### config.mk
export PLATFORM = asap7
export DESIGN_NAME = jtag_csr_ctrl_flat
export DESIGN_NICKNAME = d
export VERILOG_FILES = /design/src/rtl/jtag_pkg.sv /design/src/rtl/jtag_csr_ctrl_if.sv /design/src/rtl/jtag_csr_regfile.sv /design/src/rtl/jtag_csr_ctrl.sv /design/src/flat_wrapper.sv
export SDC_FILE = /design/constraint.sdc
export NUM_CORES = 1
export LEC_CHECK = 0
export ABC_CLOCK_PERIOD_IN_PS = 2250
export BUFFER_PORTS_ARGS = -buffer_cell BUFx2_ASAP7_75t_R
export CORE_MARGIN = 0.75
export CORE_UTILIZATION = 67
export CORNER = BC
export DETAILED_ROUTE_END_ITERATION = 6
export PLACE_DENSITY = 0.95
export REMOVE_ABC_BUFFERS = 1
export SYNTH_ARGS = -nofsm -noshare
export SYNTH_HDL_FRONTEND = slang
export SYNTH_SLANG_ARGS = --single-unit
export TNS_END_PERCENT = 10
### constraint.sdc
# times in ps, capacitances in fF
create_clock -name tck -period 2250 [get_ports tck]
set_input_delay 450 -clock tck [delete_from_list [all_inputs] [get_ports tck]]
set_output_delay 450 -clock tck [all_outputs]
set_load 0.5 [all_outputs]
### src/rtl/jtag_pkg.sv
// jtag_pkg: shared types and constants for the JTAG CSR controller
package jtag_pkg;
  localparam int NUM_REGS = 8;
  localparam int DATA_W = 32;
  localparam int ADDR_W = 3;
  localparam int DEF_STARVE_LIM = 4;
  localparam logic [7:0] DEF_VERSION = 8'h01;
  localparam logic [ADDR_W-1:0] CSR_STATUS_ADDR = 3'd7;
  localparam int CSR_LOCK_BIT = 0;
  typedef enum logic [1:0] {IDLE, JTAG_WR, HOST_WR, HOST_RD} csr_state_e;
  function automatic logic [DATA_W-1:0] status_word(input logic [7:0] version, input logic lock, input logic [7:0] drop);
    status_word = {version, {(DATA_W-17){1'b0}}, lock, drop};
  endfunction
endpackage

### src/rtl/jtag_csr_ctrl_if.sv
// jtag_csr_ctrl_if: JTAG DR port and host req/gnt port of the CSR controller
interface jtag_csr_ctrl_if;
  import jtag_pkg::*;
  logic dr_csr_addr_valid;
  logic [ADDR_W-1:0] dr_csr_addr;
  logic dr_csr_data_valid;
  logic [DATA_W-1:0] dr_csr_data;
  logic [ADDR_W-1:0] csr_addr;
  logic [DATA_W-1:0] csr_data;
  logic host_req;
  logic host_we;
  logic [ADDR_W-1:0] host_addr;
  logic [DATA_W-1:0] host_wdata;
  logic host_gnt;
  logic host_rvalid;
  logic [DATA_W-1:0] host_rdata;
  modport master (
    output dr_csr_addr_valid, dr_csr_addr, dr_csr_data_valid, dr_csr_data,
    output host_req, host_we, host_addr, host_wdata,
    input csr_addr, csr_data, host_gnt, host_rvalid, host_rdata
  );
  modport slave (
    input dr_csr_addr_valid, dr_csr_addr, dr_csr_data_valid, dr_csr_data,
    input host_req, host_we, host_addr, host_wdata,
    output csr_addr, csr_data, host_gnt, host_rvalid, host_rdata
  );
endinterface

### src/rtl/jtag_csr_regfile.sv
// jtag_csr_regfile: CSR storage with one write port, two registered read ports and the status view (JTAG_CSR_LOCK_EN enables the CSR0 lock bit)
module jtag_csr_regfile import jtag_pkg::*; #(
  parameter logic [7:0] VERSION = DEF_VERSION
) (
  input  logic tck,
  input  logic reset,
  input  logic we,
  input  logic [ADDR_W-1:0] waddr,
  input  logic [DATA_W-1:0] wdata,
  input  logic [ADDR_W-1:0] raddr_a,
  output logic [DATA_W-1:0] rdata_a,
  input  logic re_b,
  input  logic [ADDR_W-1:0] raddr_b,
  output logic [DATA_W-1:0] rdata_b,
  input  logic [7:0] drop_cnt,
  output logic lock
);
  logic [DATA_W-1:0] mem [NUM_REGS-1];
  logic [DATA_W-1:0] view [NUM_REGS];
`ifdef JTAG_CSR_LOCK_EN
  assign lock = mem[0][CSR_LOCK_BIT];
`else
  assign lock = 1'b0;
`endif
  // storage only for addresses 0..6; status address is composed, never stored
  always_ff @(posedge tck or posedge reset) begin
    if (reset) begin
      for (int i = 0; i < NUM_REGS-1; i++) mem[i] <= '0;
    end else begin
      for (int i = 0; i < NUM_REGS-1; i++) if (we && waddr == ADDR_W'(i)) mem[i] <= wdata;
    end
  end
  // address map as seen by both read ports
  always_comb begin
    for (int i = 0; i < NUM_REGS-1; i++) view[i] = mem[i];
    view[NUM_REGS-1] = status_word(VERSION, lock, drop_cnt);
  end
  // port a follows the DR address every cycle; port b only drives data during a host read
  always_ff @(posedge tck or posedge reset) begin
    if (reset) begin
      rdata_a <= '0;
      rdata_b <= '0;
    end else begin
      rdata_a <= view[raddr_a];
      rdata_b <= re_b ? view[raddr_b] : '0;
    end
  end
endmodule

### src/rtl/jtag_csr_ctrl.sv
// jtag_csr_ctrl: arbitrates JTAG DR and host access to the CSR file with starvation protection (JTAG_CSR_LOCK_EN enables host write lock)
module jtag_csr_ctrl import jtag_pkg::*; #(
  parameter int STARVE_LIM = DEF_STARVE_LIM,
  parameter logic [7:0] VERSION = DEF_VERSION
) (
  input logic tck,
  input logic reset,
  jtag_csr_ctrl_if.slave bus
);
  localparam int SW = $clog2(STARVE_LIM + 1);
  csr_state_e state, state_nx;
  logic jtag_pend, pend_eff, grant, we, lock, host_blk, host_gnt, host_rvalid;
  logic [ADDR_W-1:0] csr_addr, j_addr, h_addr, waddr;
  logic [DATA_W-1:0] j_data, h_wdata, host_wd, wdata;
  logic [SW-1:0] starve_cnt;
  logic [7:0] drop_cnt;
  assign bus.csr_addr = csr_addr;
  assign bus.host_gnt = host_gnt;
  assign bus.host_rvalid = host_rvalid;
  // a data pulse arriving this cycle already counts as pending so it beats a simultaneous host request
  always_comb begin
    pend_eff = jtag_pend || bus.dr_csr_data_valid;
    grant = state == IDLE && bus.host_req && (starve_cnt == SW'(STARVE_LIM) || !pend_eff);
    state_nx = state != IDLE ? IDLE : grant ? (bus.host_we ? HOST_WR : HOST_RD) : pend_eff ? JTAG_WR : IDLE;
    host_blk = lock && h_addr != '0;
    host_wd = h_addr == '0 ? h_wdata | (DATA_W'(lock) << CSR_LOCK_BIT) : h_wdata;
    we = state == JTAG_WR || (state == HOST_WR && !host_blk);
    waddr = state == HOST_WR ? h_addr : j_addr;
    wdata = state == HOST_WR ? host_wd : j_data;
  end
  // arbitration state register
  always_ff @(posedge tck or posedge reset) begin
    if (reset) state <= IDLE;
    else state <= state_nx;
  end
  // host handshake and request capture at grant
  always_ff @(posedge tck or posedge reset) begin
    if (reset) begin
      host_gnt <= 1'b0;
      host_rvalid <= 1'b0;
      h_addr <= '0;
      h_wdata <= '0;
    end else begin
      host_gnt <= grant;
      host_rvalid <= state == HOST_RD;
      if (grant) begin
        h_addr <= bus.host_addr;
        h_wdata <= bus.host_wdata;
      end
    end
  end
  // JTAG address latch, single-entry pending write and overrun counter
  always_ff @(posedge tck or posedge reset) begin
    if (reset) begin
      csr_addr <= '0;
      j_addr <= '0;
      j_data <= '0;
      jtag_pend <= 1'b0;
      drop_cnt <= '0;
    end else begin
      if (bus.dr_csr_addr_valid) csr_addr <= bus.dr_csr_addr;
      if (bus.dr_csr_data_valid) begin
        j_addr <= bus.dr_csr_addr_valid ? bus.dr_csr_addr : csr_addr;
        j_data <= bus.dr_csr_data;
      end
      jtag_pend <= bus.dr_csr_data_valid || (jtag_pend && state != JTAG_WR);
      if (bus.dr_csr_data_valid && jtag_pend && drop_cnt != 8'hFF) drop_cnt <= drop_cnt + 8'd1;
    end
  end
  // cycles a requesting host has been passed over while idle
  always_ff @(posedge tck or posedge reset) begin
    if (reset) starve_cnt <= '0;
    else if (!bus.host_req || grant) starve_cnt <= '0;
    else if (state == IDLE) starve_cnt <= starve_cnt + SW'(1);
  end
  jtag_csr_regfile #(.VERSION(VERSION)) u_regfile (
    .tck(tck),
    .reset(reset),
    .we(we),
    .waddr(waddr),
    .wdata(wdata),
    .raddr_a(csr_addr),
    .rdata_a(bus.csr_data),
    .re_b(state == HOST_RD),
    .raddr_b(h_addr),
    .rdata_b(bus.host_rdata),
    .drop_cnt(drop_cnt),
    .lock(lock)
  );
endmodule
### src/flat_wrapper.sv
// flat-port wrapper written by rule: the top's interface ports become plain ports
module jtag_csr_ctrl_flat import jtag_pkg::*;
#(
  parameter int STARVE_LIM = DEF_STARVE_LIM,
  parameter logic [7:0] VERSION = DEF_VERSION
)
  (tck, reset, bus_dr_csr_addr_valid, bus_dr_csr_addr, bus_dr_csr_data_valid, bus_dr_csr_data, bus_host_req, bus_host_we, bus_host_addr, bus_host_wdata, bus_csr_addr, bus_csr_data, bus_host_gnt, bus_host_rvalid, bus_host_rdata);
  jtag_csr_ctrl_if bus_i ();
  input logic tck;
  input logic reset;
  input wire logic [$bits(bus_i.dr_csr_addr_valid)-1:0] bus_dr_csr_addr_valid;
  input wire logic [$bits(bus_i.dr_csr_addr)-1:0] bus_dr_csr_addr;
  input wire logic [$bits(bus_i.dr_csr_data_valid)-1:0] bus_dr_csr_data_valid;
  input wire logic [$bits(bus_i.dr_csr_data)-1:0] bus_dr_csr_data;
  input wire logic [$bits(bus_i.host_req)-1:0] bus_host_req;
  input wire logic [$bits(bus_i.host_we)-1:0] bus_host_we;
  input wire logic [$bits(bus_i.host_addr)-1:0] bus_host_addr;
  input wire logic [$bits(bus_i.host_wdata)-1:0] bus_host_wdata;
  output wire logic [$bits(bus_i.csr_addr)-1:0] bus_csr_addr;
  output wire logic [$bits(bus_i.csr_data)-1:0] bus_csr_data;
  output wire logic [$bits(bus_i.host_gnt)-1:0] bus_host_gnt;
  output wire logic [$bits(bus_i.host_rvalid)-1:0] bus_host_rvalid;
  output wire logic [$bits(bus_i.host_rdata)-1:0] bus_host_rdata;
  assign bus_i.dr_csr_addr_valid = bus_dr_csr_addr_valid;
  assign bus_i.dr_csr_addr = bus_dr_csr_addr;
  assign bus_i.dr_csr_data_valid = bus_dr_csr_data_valid;
  assign bus_i.dr_csr_data = bus_dr_csr_data;
  assign bus_i.host_req = bus_host_req;
  assign bus_i.host_we = bus_host_we;
  assign bus_i.host_addr = bus_host_addr;
  assign bus_i.host_wdata = bus_host_wdata;
  assign bus_csr_addr = bus_i.csr_addr;
  assign bus_csr_data = bus_i.csr_data;
  assign bus_host_gnt = bus_i.host_gnt;
  assign bus_host_rvalid = bus_i.host_rvalid;
  assign bus_host_rdata = bus_i.host_rdata;
  jtag_csr_ctrl #(.STARVE_LIM(STARVE_LIM), .VERSION(VERSION)) u_core (.tck(tck), .reset(reset), .bus(bus_i));
endmodule
# ---- Yosys cells after proc, flatten, opt, wreduce, memory -nomap -nowiden
# Index checks and enable logic that the tools add are counted.
dict set report classes {
  n_reduce_logical 23
  eq_ne 12
  order_cmp 2
  addsub 2
  bitwise_logic 2
  n_mux 16
}
# op n
set ops {}
lappend ops {{32-bit binary-select mux with 3-bit select} 2}
lappend ops {{32-bit 2-to-1 mux} 6}
lappend ops {{3-bit == test, second input constant} 4}
lappend ops {{1-bit logical AND} 12}
lappend ops {{3-bit 2-to-1 mux} 4}
lappend ops {{8-bit by 1-bit adder with 8-bit output, second input constant} 1}
lappend ops {{4-bit >= comparator, second input constant} 2}
lappend ops {{8-bit != test, second input constant} 1}
lappend ops {{3-bit inverter with 4-bit output} 2}
lappend ops {{3-bit by 2-bit == test with 1-bit output, second input constant} 2}
lappend ops {{1-bit logical OR} 5}
lappend ops {{2-bit == test, second input constant} 2}
lappend ops {{2-bit 2-to-1 mux} 2}
lappend ops {{2-bit nonzero test} 2}
lappend ops {{3-bit by 1-bit adder with 3-bit output, second input constant} 1}
lappend ops {{3-bit by 1-bit == test with 1-bit output, second input constant} 1}
lappend ops {{3-bit zero test} 1}
lappend ops {{2-bit by 1-bit == test with 1-bit output, second input constant} 1}
lappend ops {{1-bit zero test} 2}
lappend ops {{2-bit zero test} 1}
lappend ops {{1-bit 2-to-1 mux} 2}
lappend ops {{2-bit by 1-bit != test with 1-bit output, second input constant} 1}
dict set report word_totals {
  elab_cells 77
  input_bits 76
  output_inout_bits 69
  ff_bits 377
}

# ---- Depth between registers and ports, before layout
# Gate-level depths: netlist of the first run.
dict set report depth {
  depth_word 6
  ltp_mapped 7
}

# ---- By module
# Synthesis of the first run repeated with hierarchy kept, for this count alone.
dict set report hier_totals {
  hier_cells 2123
  area_unflattened_um2 298.992
}
# module instances cells_per_inst area_each_um2 seq_area_each_um2
set modules_own_cells {}
lappend modules_own_cells {jtag_csr_regfile 1 1673 234.476 109.175}
lappend modules_own_cells {jtag_csr_ctrl 1 450 64.516 33.359}

# ---- Worst setup path after synthesis of the first run
# No wires, ideal clock.
dict set report synth_timing {
  path_kind {flip-flop to output port}
  from {reg u_core.csr_addr[2] (netlist: u_core.bus.csr_addr[2])}
  to {out bus_csr_addr[2]}
  path_slack_ps 1676.0
  n_path_buf 3
  arrival_time_ps 124.0
  path_stages_with_launch 5
  path_cell_list {DFFASRHQNx1 BUFx2 INVx1 BUFx2 BUFx2}
}
# item line
set synth_lines {}
lappend synth_lines {{start, declared} jtag_csr_ctrl.sv:13} ;# logic [ADDR_W-1:0] csr_addr, j_addr, h_addr, waddr;
lappend synth_lines {{start signal, assigned} jtag_csr_ctrl.sv:61} ;# if (bus.dr_csr_addr_valid) csr_addr <= bus.dr_csr_addr;
lappend synth_lines {{end, declared} flat_wrapper.sv:19} ;# output wire logic [$bits(bus_i.csr_addr)-1:0] bus_csr_addr;
# No word-level cell between the ends.

# ---- Worst setup path in the final report of the first run
dict set report layout_timing {
  from {reg u_core.csr_addr[0] (netlist: u_core.bus.csr_addr[0])}
  to {out bus_csr_addr[0]}
}
# No word-level cell between the ends.

==> run metrics, run 1 <==
RSZ-0062 raised after global routing no; first-pass GRT wire length 12.24 mm; Die Wd 23.47 µm; Pwr Density 3527 nW/µm²; slowest stage delay, CP 122 ps; initial DRC count 1,025; async set or reset register ratio after synthesis 100.0%; multi-input logic area 147.3 µm²; worst skew pair latency 71 ps; Final ANT Viol Nets 0; H-tree depth 1; Worst Hold Margin 48.89 ps; Nets 2,717; num rows 81; CP top delay family buffers and inverters; Die H 23.47 µm; Synth Register Bits 376; Slowest cell on crit path INVx1; 1st-pass router iterations 5; number of global-route vias before repair 22.43k; CP required 1800 ps; failing checks max-slew violations; clock tree buffer depth 3; Final Max Tran Viols 73; most frequent cells in the layout DFFASRHQNx1, TIEHIx1, INVx1; run status finished, violations left; CP Cell Sequence INVx1, BUFx2; share of layout cells above drive strength 1 31.80%; all-layer global routing usage 17.37%; # fillers 2,166; CTS tree done; DR vias/cell 8.906; fmax 1249 MHz; Worst-path clk slew 14 ps; LEAKAGE 164.5 nW; worst vdd ir 1682 µV; Final Hold Viols 0; Initial Util 67.45%; Mapped Cells 2,293; worst slack at placement 1492 ps; setup_tns 0 ps; Clock Skews 8.037 ps; port buffer count 144; Area Growth Syn to Fin 8.065%; CTS resizes 0; drt total wl 8.166 mm; Final Cycle Share 35.59%; core area 479.5 µm²; Post-Syn Area 323.4 µm²; Crit Path Class reg2out; Worst Max-Slew Pin Slew 412.4 ps; CP Launch Type register; utilization after layout 72.89%; worst slew margin relative to its limit -28.88%; Reg area 142.5 µm²; CTS root buffer BUFx8; Vias 25.08k; Avg WL per Cell 2.900 µm; io pins 145; hold buffer count at cts 0; hold crit path type reg2reg; routability cong. 0.5987; total CTS buffers 20; crit end category output port; Final Cell Area 349.5 µm²; Worst EP arrival 351 ps; Seq/Total Area, Yosys 44.07%; Synth Warn # 1; DRC violations left 0; Primary FF master, synth DFFASRHQNx1; largest net degree at the start of global routing 133; diode count 0; Buf/Inv on CP 2; Max-cap violations 0; die area 550.9 µm²; final setup vio count 0; Post-CTS Setup Bufs 0; final worst slack 1449 ps; GRT Residual Overflow 0; DP HPWL 4.621 mm; dpl cell area 340.5 µm²; syn avg cell area 0.1411 µm²; Sink Count 376; worst-path fanout max 34; Final min period 800.7 ps; Synth cell types 33
[final cells by class]
type | count | share of cell area (%)
clock buffers | 32 | 2.407
clock inverters | 3 | 0.07509
inverters | 347 | 4.376
multi-input cells | 1344 | 42.15
flip-flops and latches | 376 | 40.78
well taps | 162 | 1.352
tie cells | 376 | 4.705
repair buffers | 176 | 4.155
[metrics by stage]
step	cells	power (W)
after floorplan	2443	0.0009648
after global placement	2774	0.001013
after detailed placement	2780	0.001029
after CTS	2815	0.001218
after global routing	2816	0.001259
final	2816	0.001233
[worst reg2reg max path, stage delays in order, from the launching register on]
cell         delay (ps)
DFFASRHQNx1          76
INVx2                50
BUFx3                67
OR3x2               119
AOI22x1             162
OA21x2               63
[path summary, 6_finish.rpt]
check,start,to,slack [ps],cells after the start
max,u_core.bus.csr_addr[0]$_DFF_PP0_,bus_csr_addr[0],1449,2
min,u_core.drop_cnt[7]$_DFFE_PP0P_,u_core.drop_cnt[7]$_DFFE_PP0P_,49,1
max reg2reg,u_core.state[0]$_DFF_PP0_,u_core.u_regfile.mem[86]$_DFFE_PP0P_,1694,5
min reg2reg,u_core.drop_cnt[7]$_DFFE_PP0P_,u_core.drop_cnt[7]$_DFFE_PP0P_,49,1
max in group asynchronous,reset,u_core.u_regfile.mem[213]$_DFFE_PP0P_,1505,4
min in group asynchronous,reset,u_core.u_regfile.rdata_a[24]$_DFF_PP0_,403,2
[registers in the layout (all words and copies together) (netlist names), 3 cells and up]
signal	cells
u_core.drop_cnt	8
u_core.starve_cnt	3
u_core.bus.csr_addr	3
u_core.h_wdata	32
u_core.u_regfile.mem	224
u_core.u_regfile.rdata_b	32
u_core.h_addr	3
u_core.u_regfile.rdata_a	32
u_core.j_data	32
u_core.j_addr	3
[power by group]
group	total [W]	internal [W]	switching, W
Combinational	0.000571	0.000280	0.000291
Clock	0.000194	0.000105	0.0000884
Sequential	0.000468	0.000395	0.0000727
Total	0.00123	0.000781	0.000452
[cells by family after synthesis]
kind of cell    after synthesis  synth area share (%)
buf+inv                     572                 10.38
xor+xnor                      5                0.2479
compound gates              965                 35.07
flops                       376                 44.07
simple gates                374                 10.22
other cells                   1               0.01352
[synth_stat cells (all sizes together), types with 2 or more instances]
cell | count | area share, %
OR4 | 9 | 0.28
OA211 | 112 | 4.0
AO21 | 192 | 5.2
NOR2 | 37 | 1.0
AO221 | 150 | 6.8
DFFASRHQN | 376 | 44
OR5 | 2 | 0.072
XNOR2 | 4 | 0.20
OR3 | 56 | 1.5
OA21 | 334 | 11
AOI22 | 36 | 1.6
NAND2 | 156 | 4.2
OR2 | 2 | 0.054
BUF | 225 | 5.7
AND3 | 35 | 0.95
AND2 | 75 | 2.0
INV | 347 | 4.7
OAI21 | 35 | 1.3
AO211 | 2 | 0.14
AOI21 | 6 | 0.22
AO222 | 96 | 5.2
[metal layers]
| layer | wire length, µm | global-route usage [%] |
|---|---|---|
| M2 | 1903 | 38.83 |
| M3 | 4103 | 37.79 |
| M4 | 1829 | 4.898 |
| M5 | 319 | 3.711 |
| M6 | 10 | 0 |
| M7 | 0 | 0 |
(Power assumes the default switching activity.)
==> inputs of run 2 (changes only) <==
Settings changed: ABC_AREA set to 1, ABC_CLOCK_PERIOD_IN_PS 2250 to 816, CORE_UTILIZATION 67 to 62, PLACE_DENSITY 0.95 to 0.93.
Clock period 2250 ps to 816 ps, I/O delays scaled along.
==> run 2 against run 1 <==
Against the previous run:
- the run now ends clean
- clock skew shrank 0.22 ps
- setup slack lost 1100 ps
- cell count grew 11%
- first-iteration DRC count shrank 47%
- worst hold slack lost 2.9 ps
- power grew to 3.1 times the previous value
- flip-flop and latch count is the same
- clock power grew to 2.8 times the previous value
- critical endpoint is now u_core.u_regfile.mem[78]$_DFFE_PP0P_
- largest cell class unchanged
- largest power group unchanged
==> run metrics, run 2 <==
Synth top area share 40.30%; Mapped Cells 2,578; M4 WL 1.423 mm; DR vias/cell 8.049; largest net degree at the start of global routing 130; syn avg cell area 0.1372 µm²; Final ANT Viol Nets 0; hold endpoint u_core.starve_cnt[1]$_DFFE_PP0P_; Vias 25.21k; DP HPWL 4.673 mm; clock share of power 14.1%; Worst Hold Margin 45.96 ps; total CTS buffers 21; Sw Share 43.89%; Final Hold Viols 0; Worst Max-Slew Pin Slew 312.4 ps; LEAKAGE 171.3 nW; Synth Warn # 1; RSZ-0062 raised after global routing no; hold buffer count at cts 0; Post-synth top cells DFFASRHQNx1, OA21x2, INVx1; Synth area leader DFFASRHQNx1; Pwr Density 9959 nW/µm²; CTS resizes 0; number of global-route vias before repair 23.46k; CP required 871 ps; die area 644.3 µm²; Reg2Reg Launch Point u_core.bus.host_gnt$_DFF_PP0_; all-layer global routing usage 14.92%; # fillers 2,519; dpl cell area 372.3 µm²; fmax 1991 MHz; P_int 0.002129 W; CTS root buffer BUFx8; Largest register FFs 224; hold crit path type reg2reg; Synth cell types 26; GRT Residual Overflow 0; io pins 145; DRC violations left 0; final setup vio count 0; Area Growth Syn to Fin 7.737%; H-tree depth 1; Final Cycle Share 61.55%; CP Cell Sequence INVx4, NAND2x2, NAND2x2, OAI21x1, INVx4, BUFx3, AOI21x1, NOR2x1; Reg2Reg Depth 8; worst vdd ir 4818 µV; Die H 25.38 µm; Max-cap violations 0; Primary FF master, synth DFFASRHQNx1; Post-Syn Area 353.7 µm²; Nets 3,017; sequential fraction of design power 31.6%; core area 567.1 µm²; share of layout cells above drive strength 1 19.82%; run status completed; Seq/Total Area, Yosys 40.30%; Initial Util 62.37%; logic gate share of total power 54.2%; Worst-path clk slew 15 ps; CTS tree done; Avg WL per Cell 2.557 µm; num rows 88; wl on M2 2.190 mm; Sw Pwr 0.001665 W; Die Wd 25.38 µm; Final Cell Area 381.1 µm²; crit end category register; endpoint of the worst register-to-register path u_core.u_regfile.mem[78]$_DFFE_PP0P_; R2R Setup Slk 314 ps; 1st-pass router iterations 6; drt total wl 8.007 mm; initial DRC count 548; worst skew pair latency 73 ps; diode count 0; worst slew margin relative to its limit 2.387%; port buffer count 144; Synth Register Bits 376; routability cong. 0.5736; worst-path fanout max 67; cell with the most instances after synthesis DFFASRHQNx1; first-pass GRT wire length 12.42 mm; hold depth 1; Clock Skews 7.815 ps; Crit Path Class reg2reg; Slowest cell on crit path BUFx3; Post-CTS Setup Bufs 0; Worst EP arrival 557 ps; M3 wire length 4.187 mm; most flop-heavy register u_core.u_regfile.mem; most frequent cells in the layout DFFASRHQNx1, TIEHIx1, OA21x2; clock tree buffer depth 3; Hold Crit Start u_core.starve_cnt[1]$_DFFE_PP0P_; top cells by area, synth DFFASRHQNx1, OA21x2, OAI21x1; Final min period 502.2 ps; Final Max Tran Viols 0; async set or reset register ratio after synthesis 100.0%; Sink Count 376; slowest stage delay, CP 71 ps; CP Launch Type register
[run 2: changes by cell type in the layout (fill, tap and decap cells not counted), sizes merged, moves of 17 or more]
cell,delta
OR3,-56
NOR3,+64
NAND3,+168
AO221,-150
OAI21,+261
AOI21,+64
OA211,-112
AND2,-74
AO21,+17
INV,-25
AO222,-96
AOI22,-36
NAND2,+79
NOR2,+212
[run 2: worst max path at each step]
stage / startpoint / end / slack, ps / cells past startpoint
global placement: u_core.bus.host_gnt$_DFF_PP0_ / u_core.u_regfile.mem[87]$_DFFE_PP0P_ / 354 / 8
CTS: u_core.bus.host_gnt$_DFF_PP0_ / u_core.u_regfile.mem[78]$_DFFE_PP0P_ / 336 / 8
global route: u_core.bus.host_gnt$_DFF_PP0_ / u_core.u_regfile.mem[78]$_DFFE_PP0P_ / 319 / 8
detailed placement: u_core.bus.host_gnt$_DFF_PP0_ / u_core.u_regfile.mem[78]$_DFFE_PP0P_ / 345 / 8
floorplan: u_core.h_addr[0]$_DFFE_PP0P_ / u_core.u_regfile.mem[128]$_DFFE_PP0P_ / -187 / 6
finish: u_core.bus.host_gnt$_DFF_PP0_ / u_core.u_regfile.mem[78]$_DFFE_PP0P_ / 314 / 8
[run 2: cells by family after synthesis]
family,count (synthesis),synth area share [%]
AO/OA/AOI/OAI,919,27.19
AND/OR/NAND/NOR,745,23.33
buffers and inverters,530,8.854
flip-flops,376,40.30
XOR/XNOR,7,0.3174
other,1,0.01237
[run 2: power groups by stage]
stage	clock network, W	registers, W	logic (W)
floorplan	0	0.00128	0.00180
global placement	0	0.00121	0.00198
detailed placement	0	0.00121	0.00202
CTS	0.000535	0.00120	0.00203
global route	0.000555	0.00121	0.00212
finish	0.000537	0.00120	0.00206
[run 2: layout make-up]
type,count,area (µm²),area share (%)
Inverter,318,14.10,3.700
Clock inverter,7,0.5978,0.1569
Clock buffer,31,8.179,2.146
Multi-Input combinational cell,1671,180.3,47.31
Tie cell,376,16.45,4.316
Tap cell,176,5.132,1.347
Sequential cell,376,142.5,37.40
Timing Repair Buffer,177,13.79,3.620
[run 2: critical path: cells and delay by family (launching register included)]
family	cells	cell delay, ps
compound gates	2	44
simple gates	3	112
flops	1	66
buf+inv	3	170
[run 2: layer usage]
layer | GRT usage (%) | part of all wire (%)
M2 | 34.55 | 27
M3 | 32.64 | 52
M4 | 2.936 | 18
M5 | 2.516 | 2.5
M6 | 0 | 0.050
M7 | 0 | 0.012
[run 2: through the flow]
stage,utilization [%],total power [W],TNS (ps),cells,setup WS [ps]
4_1_cts,67.19,0.003761,0,3132,336.1
5_1_grt,67.19,0.003890,0,3132,319.2
3_5_place_dp,65.65,0.003233,0,3094,344.7
3_3_place_gp,65.65,0.003186,0,3094,353.7
6_report,67.19,0.003795,0,3132,313.8
2_1_floorplan,-,0.003081,-51037,2741,-186.8
==> inputs of run 3 (changes only) <==
Settings changed: ABC_CLOCK_PERIOD_IN_PS 816 to 500.
Clock period 816 ps to 500 ps, I/O delays scaled along.
==> run 3 against run 2 <==
Against the previous run:
- wire length rose by 2.1%
- cell count rose by 0.38%
- fmax rose by 29%
- sequential power rose by 63%
- first-iteration DRC count rose by 22%
- core utilization rose by 0.35 points
- critical path depth fell by 1
- combinational power rose by 64%
- largest cell class unchanged
- highest routed layer is now M6
==> run metrics, run 3 (synthesis gave the netlist of run 2 again) <==
die area 644.3 µm²; port buffer count 144; CTS resizes 0; Final Cycle Share 77.94%; Clock Skews 8.699 ps; all-layer global routing usage 15.17%; R2R Setup Slk 110 ps; clock tree buffer depth 3; CP required 554 ps; DP HPWL 4.912 mm; Sink Count 376; fmax 2566 MHz; multi-input logic area 180.3 µm²; CTS root buffer BUFx8; CP Cell Sequence INVx4, NAND2x2, NAND2x1, NAND3x2, BUFx6f, NOR3x1, NOR2x1; final setup vio count 0; first-pass GRT wire length 12.57 mm; crit end category register; Final Max Tran Viols 0; worst skew pair latency 72 ps; non-filler cells, final 3,144; most flop-heavy register u_core.u_regfile.mem; Final Hold Viols 0; routability cong. 0.5742; Final ANT Viol Nets 0; slowest stage delay, CP 66 ps; Die H 25.38 µm; CTS tree done; diode count 0; total CTS buffers 20; worst vdd ir 7299 µV; Pwr Density 16,090 nW/µm²; number of global-route vias before repair 23.52k; GRT Residual Overflow 0; setup_tns 0 ps; hold buffer count at cts 0; Worst Max-Slew Pin Slew 225.9 ps; Slowest cell on crit path DFFASRHQNx1; most frequent cells in the layout DFFASRHQNx1, TIEHIx1, OA21x2; Final min period 389.7 ps; Vias 25.33k; Worst EP arrival 444 ps; DR vias/cell 8.058; io pins 145; Reg area 142.5 µm²; H-tree depth 1; Area Growth Syn to Fin 8.302%; CP Launch Type register; core area 567.1 µm²; num rows 88; LEAKAGE 173.6 nW; run status completed; share of layout cells above drive strength 1 20.15%; Crit Path Class reg2reg; largest net degree at the start of global routing 130; Avg WL per Cell 2.600 µm; worst-path fanout max 49; 1st-pass router iterations 4; Post-CTS Setup Bufs 0; Die Wd 25.38 µm; # fillers 2,543; Initial Util 62.37%; initial DRC count 666; Max-cap violations 0; RSZ-0062 raised after global routing no; placed insts 3,110; DRC violations left 0; drt total wl 8.175 mm; worst slew margin relative to its limit 29.40%; Largest register FFs 224; Worst-path clk slew 18 ps; Nets 3,032; hold crit path type in2reg
-- run 3: changes by cell type in the layout (fill, tap and decap cells not counted), sizes merged --
| cell | before | now |
|---|---|---|
| INV | 325 | 322 |
| BUF | 208 | 223 |
-- run 3: area by class of cell --
class / instances / area share, %
inverter: 318 / 3.681
clock buffer: 30 / 2.063
multi-input combinational: 1671 / 47.06
sequential: 376 / 37.21
tap: 176 / 1.340
tie: 376 / 4.293
timing repair buffer: 193 / 4.255
clock inverter: 4 / 0.09515
-- run 3: metal layers --
metal / GRT usage (%) / routed length, µm / vias to the layer above
M1: - / - / 8773
M2: 34.93 / 2225 / 13580
M3: 32.94 / 4235 / 2693
M4: 3.297 / 1468 / 279
M5: 2.730 / 231 / 7
M6: 0 / 14 / 0
M7: 0 / 0 / -
-- run 3: final timing paths --
path / start / end / depth (start not counted)
max in group asynchronous: reset / u_core.u_regfile.mem[0]$_DFFE_PP0P_ / 3
worst max-delay path: u_core.bus.host_gnt$_DFF_PP0_ / u_core.u_regfile.mem[200]$_DFFE_PP0P_ / 7
worst min register to register: u_core.starve_cnt[1]$_DFFE_PP0P_ / u_core.starve_cnt[1]$_DFFE_PP0P_ / 1
min in group asynchronous: reset / u_core.j_data[19]$_DFFE_PP0P_ / 2
worst max register to register: u_core.bus.host_gnt$_DFF_PP0_ / u_core.u_regfile.mem[200]$_DFFE_PP0P_ / 7
worst min-delay path: bus_dr_csr_data[5] / u_core.j_data[5]$_DFFE_PP0P_ / 2
-- run 3: critical path, delay by kind of cell, from the launching register on --
kind	cells	cell delay [ps]
DFF	1	66
and+or+nand+nor	5	182
buffers and inverters	2	76
-- run 3: power by group --
group / internal, W / leakage (nW) / switching [W]
clock network: 0.000447 / 8.06 / 0.000400
registers: 0.00170 / 42.6 / 0.000248
logic: 0.00129 / 123 / 0.00207
total: 0.00344 / 174 / 0.00272
-- run 3: through the flow --
step | setup slack (ps) | power, W | utilization (%) | cell area, µm² | hold WS [ps]
2_1_floorplan | -502.8 | 0.004979 | - | 352.8 | 42.83
3_3_place_gp | 147.7 | 0.005211 | 66.09 | 374.8 | 44.16
3_5_place_dp | 134.8 | 0.005283 | 66.09 | 374.8 | 46.03
4_1_cts | 133.9 | 0.006114 | 67.55 | 383.1 | 37.29
5_1_grt | 110.0 | 0.006317 | 67.55 | 383.1 | 36.06
6_report | 110.3 | 0.006165 | 67.55 | 383.1 | 38.02
